**config.mk**
```make
export PLATFORM = ihp-sg13g2
export DESIGN_NAME = serial_shift_engine
export DESIGN_NICKNAME = d
export VERILOG_FILES = /design/src/rtl/serial_shift_engine.sv
export SDC_FILE = /design/constraint.sdc
export NUM_CORES = 1
export LEC_CHECK = 0
export BUFFER_PORTS_ARGS = -buffer_cell sg13g2_buf_2
export CORE_MARGIN = 35
export CORE_UTILIZATION = 55
export CTS_BUF_LIST = sg13g2_buf_4 sg13g2_buf_8
export DETAILED_ROUTE_END_ITERATION = 10
export PLACE_DENSITY_LB_ADDON = 0.3
export SYNTH_ARGS = -nofsm -noshare
export SYNTH_HDL_FRONTEND = slang
export SYNTH_SLANG_ARGS = --single-unit
```
**constraint.sdc**
```tcl
create_clock -name clk -period 2.7 [get_ports clk]
set_clock_uncertainty 0.2 [all_clocks]
set_input_delay 0.54 -clock clk [delete_from_list [all_inputs] [get_ports clk]]
set_output_delay 0.54 -clock clk [all_outputs]
set_load 0.02 [all_outputs]
```
**src/rtl/serial_shift_engine.sv**
```systemverilog
// Serial shift engine: frames a parallel word with cs_n, shifts it MSB-first on sclk_edge pulses
// and returns the sampled miso word. Optional even-parity bit enabled by `define SERIAL_PARITY_EN.
module serial_shift_engine #(
    parameter int unsigned WIDTH = 8,
    parameter int unsigned CNT_W = 4
) (
    input  logic             clk,
    input  logic             rst_n,
    input  logic             sclk_edge,
    input  logic [WIDTH-1:0] tx_data,
    input  logic             tx_valid,
    output logic             tx_ready,
    output logic             mosi,
    input  logic             miso,
    output logic             cs_n,
    output logic [WIDTH-1:0] rx_data,
    output logic             rx_valid,
    output logic             rx_parity_err,
    output logic             busy
);

`ifdef SERIAL_PARITY_EN
    localparam int unsigned FRAME = WIDTH + 1;
`else
    localparam int unsigned FRAME = WIDTH;
`endif

    typedef enum logic [1:0] {StIdle, StShift, StDone} state_e;

    state_e             state_q, state_d;
    logic [FRAME-1:0]   tx_sr_q, tx_sr_d;
    logic [WIDTH-1:0]   rx_sr_q, rx_sr_d;
    logic [WIDTH-1:0]   rx_data_q, rx_data_d;
    logic [CNT_W-1:0]   bit_cnt_q, bit_cnt_d;
    logic               last_edge;

`ifdef SERIAL_PARITY_EN
    logic               perr_q, perr_d;
`endif

    assign last_edge = (bit_cnt_q == CNT_W'(FRAME - 1));

    always_comb begin
        state_d   = state_q;
        tx_sr_d   = tx_sr_q;
        rx_sr_d   = rx_sr_q;
        rx_data_d = rx_data_q;
        bit_cnt_d = bit_cnt_q;
`ifdef SERIAL_PARITY_EN
        perr_d    = 1'b0;
`endif
        unique case (state_q)
            StIdle: begin
                if (tx_valid) begin
`ifdef SERIAL_PARITY_EN
                    // Parity rides in the LSB so it reaches the MSB after the data bits.
                    tx_sr_d = {tx_data, ^tx_data};
`else
                    tx_sr_d = tx_data;
`endif
                    bit_cnt_d = '0;
                    state_d   = StShift;
                end
            end
            StShift: begin
                if (sclk_edge) begin
                    tx_sr_d   = {tx_sr_q[FRAME-2:0], 1'b0};
                    bit_cnt_d = bit_cnt_q + CNT_W'(1);
`ifdef SERIAL_PARITY_EN
                    if (bit_cnt_q < CNT_W'(WIDTH)) begin
                        rx_sr_d = {rx_sr_q[WIDTH-2:0], miso};
                    end
`else
                    rx_sr_d = {rx_sr_q[WIDTH-2:0], miso};
`endif
                    if (last_edge) begin
                        state_d   = StDone;
                        rx_data_d = rx_sr_d;
`ifdef SERIAL_PARITY_EN
                        perr_d    = miso ^ (^rx_sr_q);
`endif
                    end
                end
            end
            StDone: begin
                state_d = StIdle;
            end
            default: begin
                state_d = StIdle;
            end
        endcase
    end

    always_ff @(posedge clk or negedge rst_n) begin
        if (!rst_n) begin
            state_q   <= StIdle;
            tx_sr_q   <= '0;
            rx_sr_q   <= '0;
            rx_data_q <= '0;
            bit_cnt_q <= '0;
        end else begin
            state_q   <= state_d;
            tx_sr_q   <= tx_sr_d;
            rx_sr_q   <= rx_sr_d;
            rx_data_q <= rx_data_d;
            bit_cnt_q <= bit_cnt_d;
        end
    end

`ifdef SERIAL_PARITY_EN
    always_ff @(posedge clk or negedge rst_n) begin
        if (!rst_n) begin
            perr_q <= 1'b0;
        end else begin
            perr_q <= perr_d;
        end
    end

    assign rx_parity_err = perr_q;
`else
    assign rx_parity_err = 1'b0;
`endif

    assign tx_ready = (state_q == StIdle);
    assign busy     = (state_q != StIdle);
    assign cs_n     = (state_q != StShift);
    assign mosi     = (state_q == StShift) & tx_sr_q[FRAME-1];
    assign rx_valid = (state_q == StDone);
    assign rx_data  = rx_data_q;

endmodule

```
== Word-level counts from Yosys, hierarchy flattened ==
Cells that the tools add are included.
Storage, ports and cells
  flip-flop bits (word level): 29
  output and inout bits: 14
  bits of input ports: 13
  logic and storage cells: 31
Operators by class
  bitwise gates (word level): 1
  reductions and logical operators: 7
  add/sub/neg operators: 1
  equal/unequal tests: 7
  muxes and demuxes: 10
Operator list (number)
  two-way mux 8 bit: 2
  case mux 8 bit (2 select lines): 1
  AND reduction 3 bit: 3
  two-way mux 4 bit: 2
  case mux 4 bit (2 select lines): 1
  two-way mux 2 bit: 3
  != test 2 bit (second input constant): 3
  adder 4 x 1 -> 4 bit (second input constant): 1
  equality test 4 x 3 -> 1 bit (second input constant): 1
  case mux 2 bit (2 select lines): 1
  nonzero test 2 bit: 2
  equality test 2 x 1 -> 1 bit (second input constant): 1
  equality test 2 bit (second input constant): 1
  zero test 2 bit: 1
  != test 2 x 1 -> 1 bit (second input constant): 1
  AND reduction 2 bit: 1
  AND 1 bit: 1

== Logic depth before layout (Yosys ltp) ==
Gate-level depths: netlist of the first run.
  depth in word-level cells: 4
  gate-level depth with buffers: 5
  depth with buffers taken out: 5

== Worst setup path after synthesis of the first run ==
No wires, ideal clock.
  path kind: register -> output
  start point: reg state_q[0]
  end point: out mosi
  data required time: 1960 ps
  path slack: 1336 ps
  data arrival time: 624 ps
  buffers on the path: 1
  cell stages (with the launch flop): 4
  cells stage by stage: dfrbpq_1 > nor2b_1 > buf_2 > and2_1
Between the ends
  word-level cells in the longest chain between the ends: 2
RTL lines
  start, declared: RTL line 30  | state_e state_q, state_d;
  start signal, assigned: RTL line 96  | state_q <= StIdle;
  start signal, assigned: RTL line 102  | state_q <= state_d;
  equality test 2 x 1 -> 1 bit: RTL line 127  | assign mosi = (state_q == StShift) & tx_sr_q[FRAME-1];
  AND 1 bit: RTL line 127
  end, declared: RTL line 13  | output logic mosi,
No other way between the ends.

== Worst setup path after layout of the first run ==
Ends and elaborated chain as after synthesis.

==> impl_metrics.py, run 1 <==
metrics = {
    "status": {
        "status": "complete, no violations",
    },
    "setup_path": {
        "critPathTopFamily": "simple AND/OR/NAND/NOR gates",
        "cp-start-kind": "register",
        "path_buf_inv": 1,
        "cp.required_ns": 1.96,
        "crit_type": "reg2out",
        "cp-end-kind": "output pin",
        "cp_max_fo": 7,
        "cpPeakStageDelay_ns": 0.33,
        "cp.arrival_ns": 1.05,
        "slowest_stage": "nor2b_1",
        "crit_chain": "nor2b_1 -> and2_1 -> buf_2",
    },
    "final_layout": {
        "fillCellCount": 183,
        "final_nets": 154,
        "final_core_util_pct": 68.8,
        "syn2layout_area_growth_pct": 14.9,
        "final_cell_mix": "31 x mux2_1, 29 x dfrbpq_1, 25 x buf_2, 11 x inv_1, 9 x buf_4",
        "insertedDiodeCount": 0,
        "drive_gt1_share_pct": 24.6,
        "layout_commonest_cell": "mux2_1",
    },
    "place": {
        "gp_congestion": 0.507,
        "port_buffers": 25,
        "dp_hpwl_mm": 3.19,
    },
    "synth": {
        "synth.area.mux_share_pct": 23.6,
        "synthCells": 102,
        "yosys.area_share.simple_pct": 7.77,
        "ys_warn_count": 1,
        "synth_comb_area_leader": "multiplexers",
        "syn_area_sq_um": 2380,
        "synth.yosys.seq_area_share_pct": 59.6,
        "synth_area_per_cell_sq_um": 23.4,
        "ys_types": 22,
        "synth_nets": 115,
        "synthXorXnorAreaFrac_pct": 0.609,
        "synth_compound_area_share_pct": 2.97,
        "synth_seq_cells": 29,
    },
    "routing": {
        "totalWireLength_mm": 3.94,
        "drc": 0,
        "via_per_inst": 5.68,
        "antenna_left": 0,
        "wire_per_inst_um": 27.7,
        "first_pass_iters": 4,
        "drtIter0Drc": 54,
        "wl_metal4_um": 31,
        "wirelength_metal2_mm": 2.17,
        "highest_layer": "Metal4",
        "dr_total_vias": 807,
        "wl_metal3_mm": 1.74,
    },
    "clocking": {
        "ctsHoldBuffers": 0,
        "cts_buffers": 9,
        "cts_setup_buffers": 0,
        "cts_tree": "done",
        "insertion_delay_ns": 0.21,
        "cts_resized": 0,
        "clk_pin_slew_ns": 0.04,
        "clock_path_buffers": 2,
        "cts_root_buf": "buf_4",
        "ctsHtreeMaxLevel": 3,
        "cts_sinks": 29,
    },
    "power": {
        "p_per_area_nw_per_um2": 569,
        "peakVddDrop_v": 0.00601,
        "p_leak_uw": 0.0957,
    },
    "floorplan": {
        "fp.coreArea_sq_um": 3980,
        "num_io_pins": 27,
        "tap_cells": 0,
        "core.rowCount": 16,
        "dieArea_sq_um": 18400,
        "start_util_pct": 59.9,
        "die_w_um": 136,
        "die_h_um": 136,
    },
    "global_routing": {
        "grt_pass1_vias": 894,
        "grt_use_total_pct": 3.17,
        "antenna_found_initial": 0,
        "grt_start_max_net_pins": 9,
        "grt.overflow.total": 0,
        "grt_pass1_wl_mm": 6.03,
    },
    "sta": {
        "max-slew-margin-rel_pct": 87.2,
        "final-setup-viol-count": 0,
        "setup_tns_ns": 0,
        "fmax_mhz": 559,
        "worst_pin_slew_ns": 0.320,
        "fanout_violations": 0,
        "min_period_ns": 1.79,
        "final_max_slew_viol_count": 0,
        "fin_crit_sh_pct": 66.2,
        "rsz0062_at_grt": "false",
        "finalHoldViolations": 0,
    },
    "run": {
        "maxCapViolCount": 0,
    },
    "min_path": {
        "hold_class": "reg2reg",
    },
}
## state kept, by name (all words and copies together), names as in the netlist
register / cells
bit_cnt_q: 4
rx_data: 8
rx_sr_q: 7
state_q: 2
tx_sr_q: 8
## final timing paths
kind / from / endpoint / slack (ns) / depth (start not counted)
setup / recovery: state_q[0]$_DFFE_PN0P_ / mosi / 0.91 / 3
min in group asynchronous: rst_n / bit_cnt_q[2]$_DFFE_PN0P_ / 0.34 / 1
hold / removal: bit_cnt_q[3]$_DFFE_PN0P_ / state_q[1]$_DFFE_PN0P_ / 0.08 / 1
setup reg to reg: state_q[0]$_DFFE_PN0P_ / tx_sr_q[5]$_DFFE_PN0P_ / 1.26 / 4
hold reg to reg: bit_cnt_q[3]$_DFFE_PN0P_ / state_q[1]$_DFFE_PN0P_ / 0.08 / 1
max in group asynchronous: rst_n / rx_data[4]$_DFFE_PN0P_ / 1.49 / 3
## cell usage after synthesis, drive strengths merged
cell | n | share of area (%)
nand3 | 4 | 1.5
nor2 | 2 | 0.61
nand3b | 1 | 0.53
buf | 5 | 3.3
inv | 8 | 1.8
mux2 | 31 | 24
a21oi | 1 | 0.38
nand2 | 4 | 1.2
tielo | 1 | 0.30
and2 | 2 | 0.76
or2 | 1 | 0.38
xnor2 | 1 | 0.61
dfrbpq | 29 | 60
a21o | 2 | 1.1
nor3 | 3 | 1.4
or3 | 1 | 0.53
o21ai | 4 | 1.5
nor2b | 2 | 0.76
## worst register-to-register path: cells and delay by family (launching register included)
kind	cells	stage delay [ns]
mux	2	0.33
buf+inv	1	0.20
simple gates	1	0.33
flops	1	0.25
## cells by family after synthesis
group | after synthesis
XOR/XNOR | 1
AO/OA/AOI/OAI | 7
multiplexers | 31
flip-flops | 29
AND/OR/NAND/NOR | 20
other | 1
buffers and inverters | 13
## layout make-up
type,count,area (sq um),share of cell area (%)
clock buffer,9,131,4.77
inverter,8,43.5,1.59
tie,1,7.26,0.265
sequential,29,1420,51.9
clock inverter,3,16.3,0.597
multi-input combinational,59,833,30.4
timing repair buffer,33,285,10.4
## per-layer routing
metal	GRT usage, %	vias up
Metal4	0	0
Metal5	0	-
Metal3	5.20	6
Metal1	-	450
Metal2	7.77	351
## power by group
part,total (uW),switching [uW],internal [uW]
registers,928,82.1,846
clock network,222,96.8,125
logic,407,176,231
## through the flow
step / cells / total power, uW / instance area [sq um] / hold slack, ns / setup WS (ns)
after global routing: 142 / 1640 / 2740 / 0.0982 / 0.822
after CTS: 142 / 1570 / 2740 / 0.0832 / 0.886
after detailed placement: 130 / 1350 / 2590 / 0.0729 / 1.03
after floorplan: 102 / 1230 / 2380 / 0.0764 / 1.34
after global placement: 130 / 1330 / 2590 / 0.0756 / 1.07
final: 142 / 1560 / 2740 / 0.0810 / 0.912
(Power assumes the default switching activity.)
==> run 2, diff against run 1 <==
clock period = 1.7 ns   (was 2.7 ns; I/O delays follow)
==> impl_metrics.py, run 2 (same netlist as run 1, synthesis figures left out) <==
metrics = {
    "floorplan": {
        "die_h_um": 136,
        "core.rowCount": 16,
        "num_io_pins": 27,
        "tap_cells": 0,
        "dieArea_sq_um": 18400,
        "start_util_pct": 59.9,
        "fp.coreArea_sq_um": 3980,
        "die_w_um": 136,
    },
    "global_routing": {
        "grt_use_metal4_pct": 0,
        "grt_use_total_pct": 3.29,
        "busiest_layer": "Metal2",
        "grt_start_max_net_pins": 9,
        "use_metal2_pct": 8.12,
        "grt.overflow.total": 0,
        "grt_pass1_vias": 931,
        "grtUsagemetal3_pct": 5.34,
        "grt_pass1_wl_mm": 6.39,
        "antenna_found_initial": 0,
    },
    "routing": {
        "wirelength_metal2_mm": 2.25,
        "dr_total_vias": 855,
        "wl_metal4_um": 50,
        "drc": 0,
        "drtIter0Drc": 49,
        "first_pass_iters": 4,
        "totalWireLength_mm": 4.19,
        "via_per_inst": 5.98,
        "wl_metal3_mm": 1.89,
        "wire_per_inst_um": 29.3,
        "antenna_left": 0,
    },
    "power": {
        "peakVddDrop_v": 0.00528,
        "p_total_uw": 2490,
        "p_leak_uw": 0.0947,
        "p_per_area_nw_per_um2": 907,
    },
    "place": {
        "gp_congestion": 0.510,
        "port_buffers": 25,
        "numPlacedInstances": 131,
        "place_area_sq_um": 2600,
        "dp_hpwl_mm": 3.26,
    },
    "sta": {
        "fin_crit_sh_pct": 87.1,
        "final-setup-viol-count": 0,
        "worst_pin_slew_ns": 0.217,
        "setup_tns_ns": 0,
        "max-slew-margin-rel_pct": 91.3,
        "min_period_ns": 1.48,
        "final_max_slew_viol_count": 0,
        "fanout_violations": 0,
        "rsz0062_at_grt": "false",
        "fmax_mhz": 675,
        "finalHoldViolations": 0,
    },
    "final_layout": {
        "final_nets": 155,
        "drive_gt1_share_pct": 25.2,
        "stdcell_area_sq_um": 2750,
        "instances_no_fill": 143,
        "syn2layout_area_growth_pct": 15.2,
        "layout_commonest_cell": "mux2_1",
        "insertedDiodeCount": 0,
        "fillCellCount": 186,
        "final_cell_mix": "31 x mux2_1, 29 x dfrbpq_1, 26 x buf_2, 11 x inv_1, 9 x buf_4",
    },
    "clocking": {
        "cts_sinks": 29,
        "clock_path_buffers": 2,
        "cts_resized": 0,
        "ctsHtreeMaxLevel": 3,
        "cts_buffers": 9,
        "cts_tree": "done",
        "ctsHoldBuffers": 0,
        "cts_root_buf": "buf_4",
        "cts_setup_buffers": 0,
        "clk_pin_slew_ns": 0.04,
        "insertion_delay_ns": 0.21,
    },
    "status": {
        "status": "complete, no violations",
    },
    "setup_path": {
        "cp.arrival_ns": 0.94,
        "slowest_stage": "dfrbpq_1",
        "cpPeakStageDelay_ns": 0.26,
        "cp-start-kind": "register",
        "crit_type": "reg2out",
        "cp-end-kind": "output pin",
        "cp.required_ns": 1.16,
        "crit_chain": "nor2b_1 -> and2_1 -> buf_2",
        "cp_max_fo": 7,
    },
    "run": {
        "maxCapViolCount": 0,
    },
    "min_path": {
        "hold_class": "in2reg",
    },
}
## run 2: routing by layer
layer | vias to the layer above | share of wire (%)
Metal5 | - | 0
Metal4 | 0 | 1.2
Metal3 | 13 | 45
Metal2 | 391 | 54
Metal1 | 451 | -
## run 2: final cells by class
| class | count | area [sq um] | area share (%) |
|---|---|---|---|
| sequential | 29 | 1420 | 51.8 |
| multi-input combinational | 59 | 833 | 30.3 |
| timing repair buffer | 34 | 294 | 10.7 |
| clock buffer | 9 | 131 | 4.76 |
| inverter | 8 | 43.5 | 1.59 |
| clock inverter | 3 | 16.3 | 0.595 |
| tie | 1 | 7.26 | 0.264 |
## run 2: worst paths after layout
path | startpoint | end | slack, ns | cells after the start
max | state_q[0]$_DFFE_PN0P_ | mosi | 0.22 | 3
min | tx_data[0] | tx_sr_q[0]$_DFFE_PN0P_ | 0.1 | 3
max reg2reg | state_q[0]$_DFFE_PN0P_ | tx_sr_q[5]$_DFFE_PN0P_ | 0.39 | 4
min reg2reg | bit_cnt_q[3]$_DFFE_PN0P_ | state_q[1]$_DFFE_PN0P_ | 0.1 | 1
max in group asynchronous | rst_n | state_q[0]$_DFFE_PN0P_ | 0.85 | 2
min in group asynchronous | rst_n | rx_data[0]$_DFFE_PN0P_ | 0.16 | 1
## run 2: power breakdown
part	internal [uW]	switching [uW]
Sequential	1340	130
Clock	198	163
Combinational	371	286
Total	1910	578
## run 2: through the flow
step / hold slack [ns] / util, % / setup slack, ns
floorplan: 0.0764 / - / 0.536
global placement: 0.0787 / 65.3 / 0.329
detailed placement: 0.0828 / 65.3 / 0.302
CTS: 0.0910 / 69.0 / 0.188
global route: 0.0942 / 69.0 / 0.106
finish: 0.0991 / 69.0 / 0.220
## run 2: critical path, delay by kind of cell (launching register included)
kind / cells / cell delay (ns)
and+or+nand+nor: 2 / 0.37
DFF: 1 / 0.26
buffers and inverters: 1 / 0.10
==> run 3, diff against run 2 <==
ABC_AREA = 1   (was default)
==> impl_metrics.py, run 3 <==
metrics = {
    "sta": {
        "min_period_ns": 1.32,
        "timing.hold.ws_ns": 0.0897,
        "final-setup-viol-count": 0,
        "max-slew-margin-rel_pct": 90.9,
        "fmax_mhz": 759,
        "finalHoldViolations": 0,
        "setup_tns_ns": 0,
        "final_max_slew_viol_count": 0,
        "fin_crit_sh_pct": 77.5,
        "fanout_violations": 0,
        "rsz0062_at_grt": "false",
        "worst_pin_slew_ns": 0.227,
    },
    "global_routing": {
        "antenna_found_initial": 0,
        "grt_pass1_vias": 1055,
        "grt_use_metal4_pct": 0,
        "grt.overflow.total": 0,
        "grt_start_max_net_pins": 9,
        "use_metal2_pct": 7.66,
        "busiest_layer": "Metal2",
        "grt_use_total_pct": 3.32,
        "grtUsagemetal3_pct": 5.80,
        "grt_pass1_wl_mm": 6.60,
    },
    "routing": {
        "via_per_inst": 5.56,
        "totalWireLength_mm": 4.40,
        "antenna_left": 0,
        "first_pass_iters": 4,
        "drtIter0Drc": 43,
        "wire_per_inst_um": 23.2,
        "drc": 0,
        "dr_total_vias": 1056,
    },
    "setup_path": {
        "crit_type": "reg2out",
        "cp.arrival_ns": 0.78,
        "cp_max_fo": 7,
        "cp.required_ns": 1.16,
        "cp-end-kind": "output pin",
        "cp-start-kind": "register",
    },
    "power": {
        "p_sw_uw": 651,
        "clkPwrFrac_pct": 14.7,
        "p_sw_share_pct": 26.9,
        "p_leak_uw": 0.0900,
        "power_frac_seq_pct": 59.2,
        "peakVddDrop_v": 0.00637,
        "internal-power_uw": 1770,
        "p_per_area_nw_per_um2": 865,
        "combPwrFrac_pct": 26.1,
    },
    "clocking": {
        "ctsHoldBuffers": 0,
        "clock_path_buffers": 2,
        "cts_resized": 0,
        "cts_buffers": 9,
        "insertion_delay_ns": 0.21,
        "cts_sinks": 29,
        "cts_setup_buffers": 0,
        "cts_root_buf": "buf_4",
        "cts_tree": "done",
        "ctsHtreeMaxLevel": 3,
        "clk_pin_slew_ns": 0.04,
    },
    "final_layout": {
        "syn2layout_area_growth_pct": 17.1,
        "drive_gt1_share_pct": 20.5,
        "layout_commonest_cell": "nand2_1",
        "final_nets": 202,
        "final_cell_mix": "53 x nand2_1, 29 x dfrbpq_1, 25 x buf_2, 16 x inv_1, 16 x nand3_1",
        "instances_no_fill": 190,
        "insertedDiodeCount": 0,
    },
    "min_path": {
        "hold_class": "reg2reg",
    },
    "synth": {
        "synth_area_per_cell_sq_um": 16.3,
        "synth_ff_type": "dfrbpq_1",
        "ys_types": 17,
        "synthCells": 147,
        "post-synth-top-count-cell": "nand2_1",
        "synthTopCellsByCount": "53 x nand2_1, 29 x dfrbpq_1, 16 x nand3_1",
        "yosys.area.top_type_share_pct": 59.4,
        "synth_nets": 160,
        "synth_seq_cells": 29,
        "synth.yosys.seq_area_share_pct": 59.4,
        "ys_top_cells_by_area": "dfrbpq_1 59%, nand2_1 16%, nand3_1 6.1%, mux2_1 3.8%, o21ai_1 3.4%",
        "synth_top_area_cell": "dfrbpq_1",
        "ys_warn_count": 1,
        "syn_area_sq_um": 2390,
    },
    "run": {
        "maxCapViolCount": 0,
    },
    "status": {
        "status": "complete, no violations",
    },
    "place": {
        "port_buffers": 25,
        "gp_congestion": 0.512,
        "numPlacedInstances": 178,
        "dp_hpwl_mm": 3.50,
    },
    "floorplan": {
        "num_io_pins": 27,
        "fp.coreArea_sq_um": 3980,
        "core.rowCount": 16,
        "start_util_pct": 60.1,
        "die_h_um": 136,
        "tap_cells": 0,
        "die_w_um": 136,
        "dieArea_sq_um": 18500,
    },
}
[run 3: worst paths after layout]
path | cells after the start | slack (ns) | endpoint | from
max in group asynchronous | 2 | 0.84 | tx_sr_q[6]$_DFFE_PN0P_ | rst_n
hold reg to reg | 2 | 0.09 | rx_data[5]$_DFFE_PN0P_ | rx_data[5]$_DFFE_PN0P_
hold / removal | 2 | 0.09 | rx_data[5]$_DFFE_PN0P_ | rx_data[5]$_DFFE_PN0P_
min in group asynchronous | 1 | 0.16 | tx_sr_q[7]$_DFFE_PN0P_ | rst_n
setup / recovery | 4 | 0.38 | mosi | state_q[1]$_DFFE_PN0P_
setup reg to reg | 6 | 0.44 | tx_sr_q[5]$_DFFE_PN0P_ | state_q[1]$_DFFE_PN0P_
[run 3: worst max-delay path, stage by stage, from the launching register on]
cell and delay [ns]:
dfrbpq_1 0.18, inv_1 0.07, nand2_2 0.13, nor2b_1 0.08, buf_2 0.11
[run 3: power by group through the flow]
stage | Clock (uW) | Sequential (uW) | Combinational [uW]
2_1_floorplan | 0 | 1450 | 393
5_1_grt | 390 | 1460 | 711
3_5_place_dp | 0 | 1450 | 637
4_1_cts | 363 | 1430 | 646
3_3_place_gp | 0 | 1440 | 616
6_report | 356 | 1430 | 633
[run 3: metal layers]
metal / wire length, um / share of wire (%) / vias up
Metal1: - / - / 569
Metal2: 2230 / 51 / 466
Metal3: 2040 / 46 / 21
Metal4: 136 / 3.1 / 0
Metal5: 0 / 0 / -
[run 3: metrics by stage]
step / setup WS (ns) / cell area (sq um) / power (uW) / utilization (%)
5_1_grt: 0.319 / 2800 / 2560 / 70.4
2_1_floorplan: 0.448 / 2390 / 1850 / -
6_report: 0.382 / 2800 / 2420 / 70.4
3_5_place_dp: 0.278 / 2650 / 2080 / 66.7
4_1_cts: 0.374 / 2800 / 2440 / 70.4
3_3_place_gp: 0.318 / 2650 / 2050 / 66.7
[run 3: final cells by class]
type                            count  area, sq um
Clock buffer                        9          131
Clock inverter                      3         16.3
Fill cell                         189         1180
Inverter                           14         78.0
Multi-Input combinational cell     98          840
Sequential cell                    29         1420
Tie cell                            1         7.26
Timing Repair Buffer               36          307
[run 3: cell families (layout without fill, tap and decap cells)]
| logic type | after synthesis | in the layout | share of synthesized area [%] |
|---|---|---|---|
| other cells | 1 | 1 | 0.303 |
| simple gates | 81 | 81 | 26.8 |
| flops | 29 | 29 | 59.4 |
| buf+inv | 19 | 62 | 5.16 |
| compound gates | 12 | 12 | 4.55 |
| mux | 5 | 5 | 3.79 |
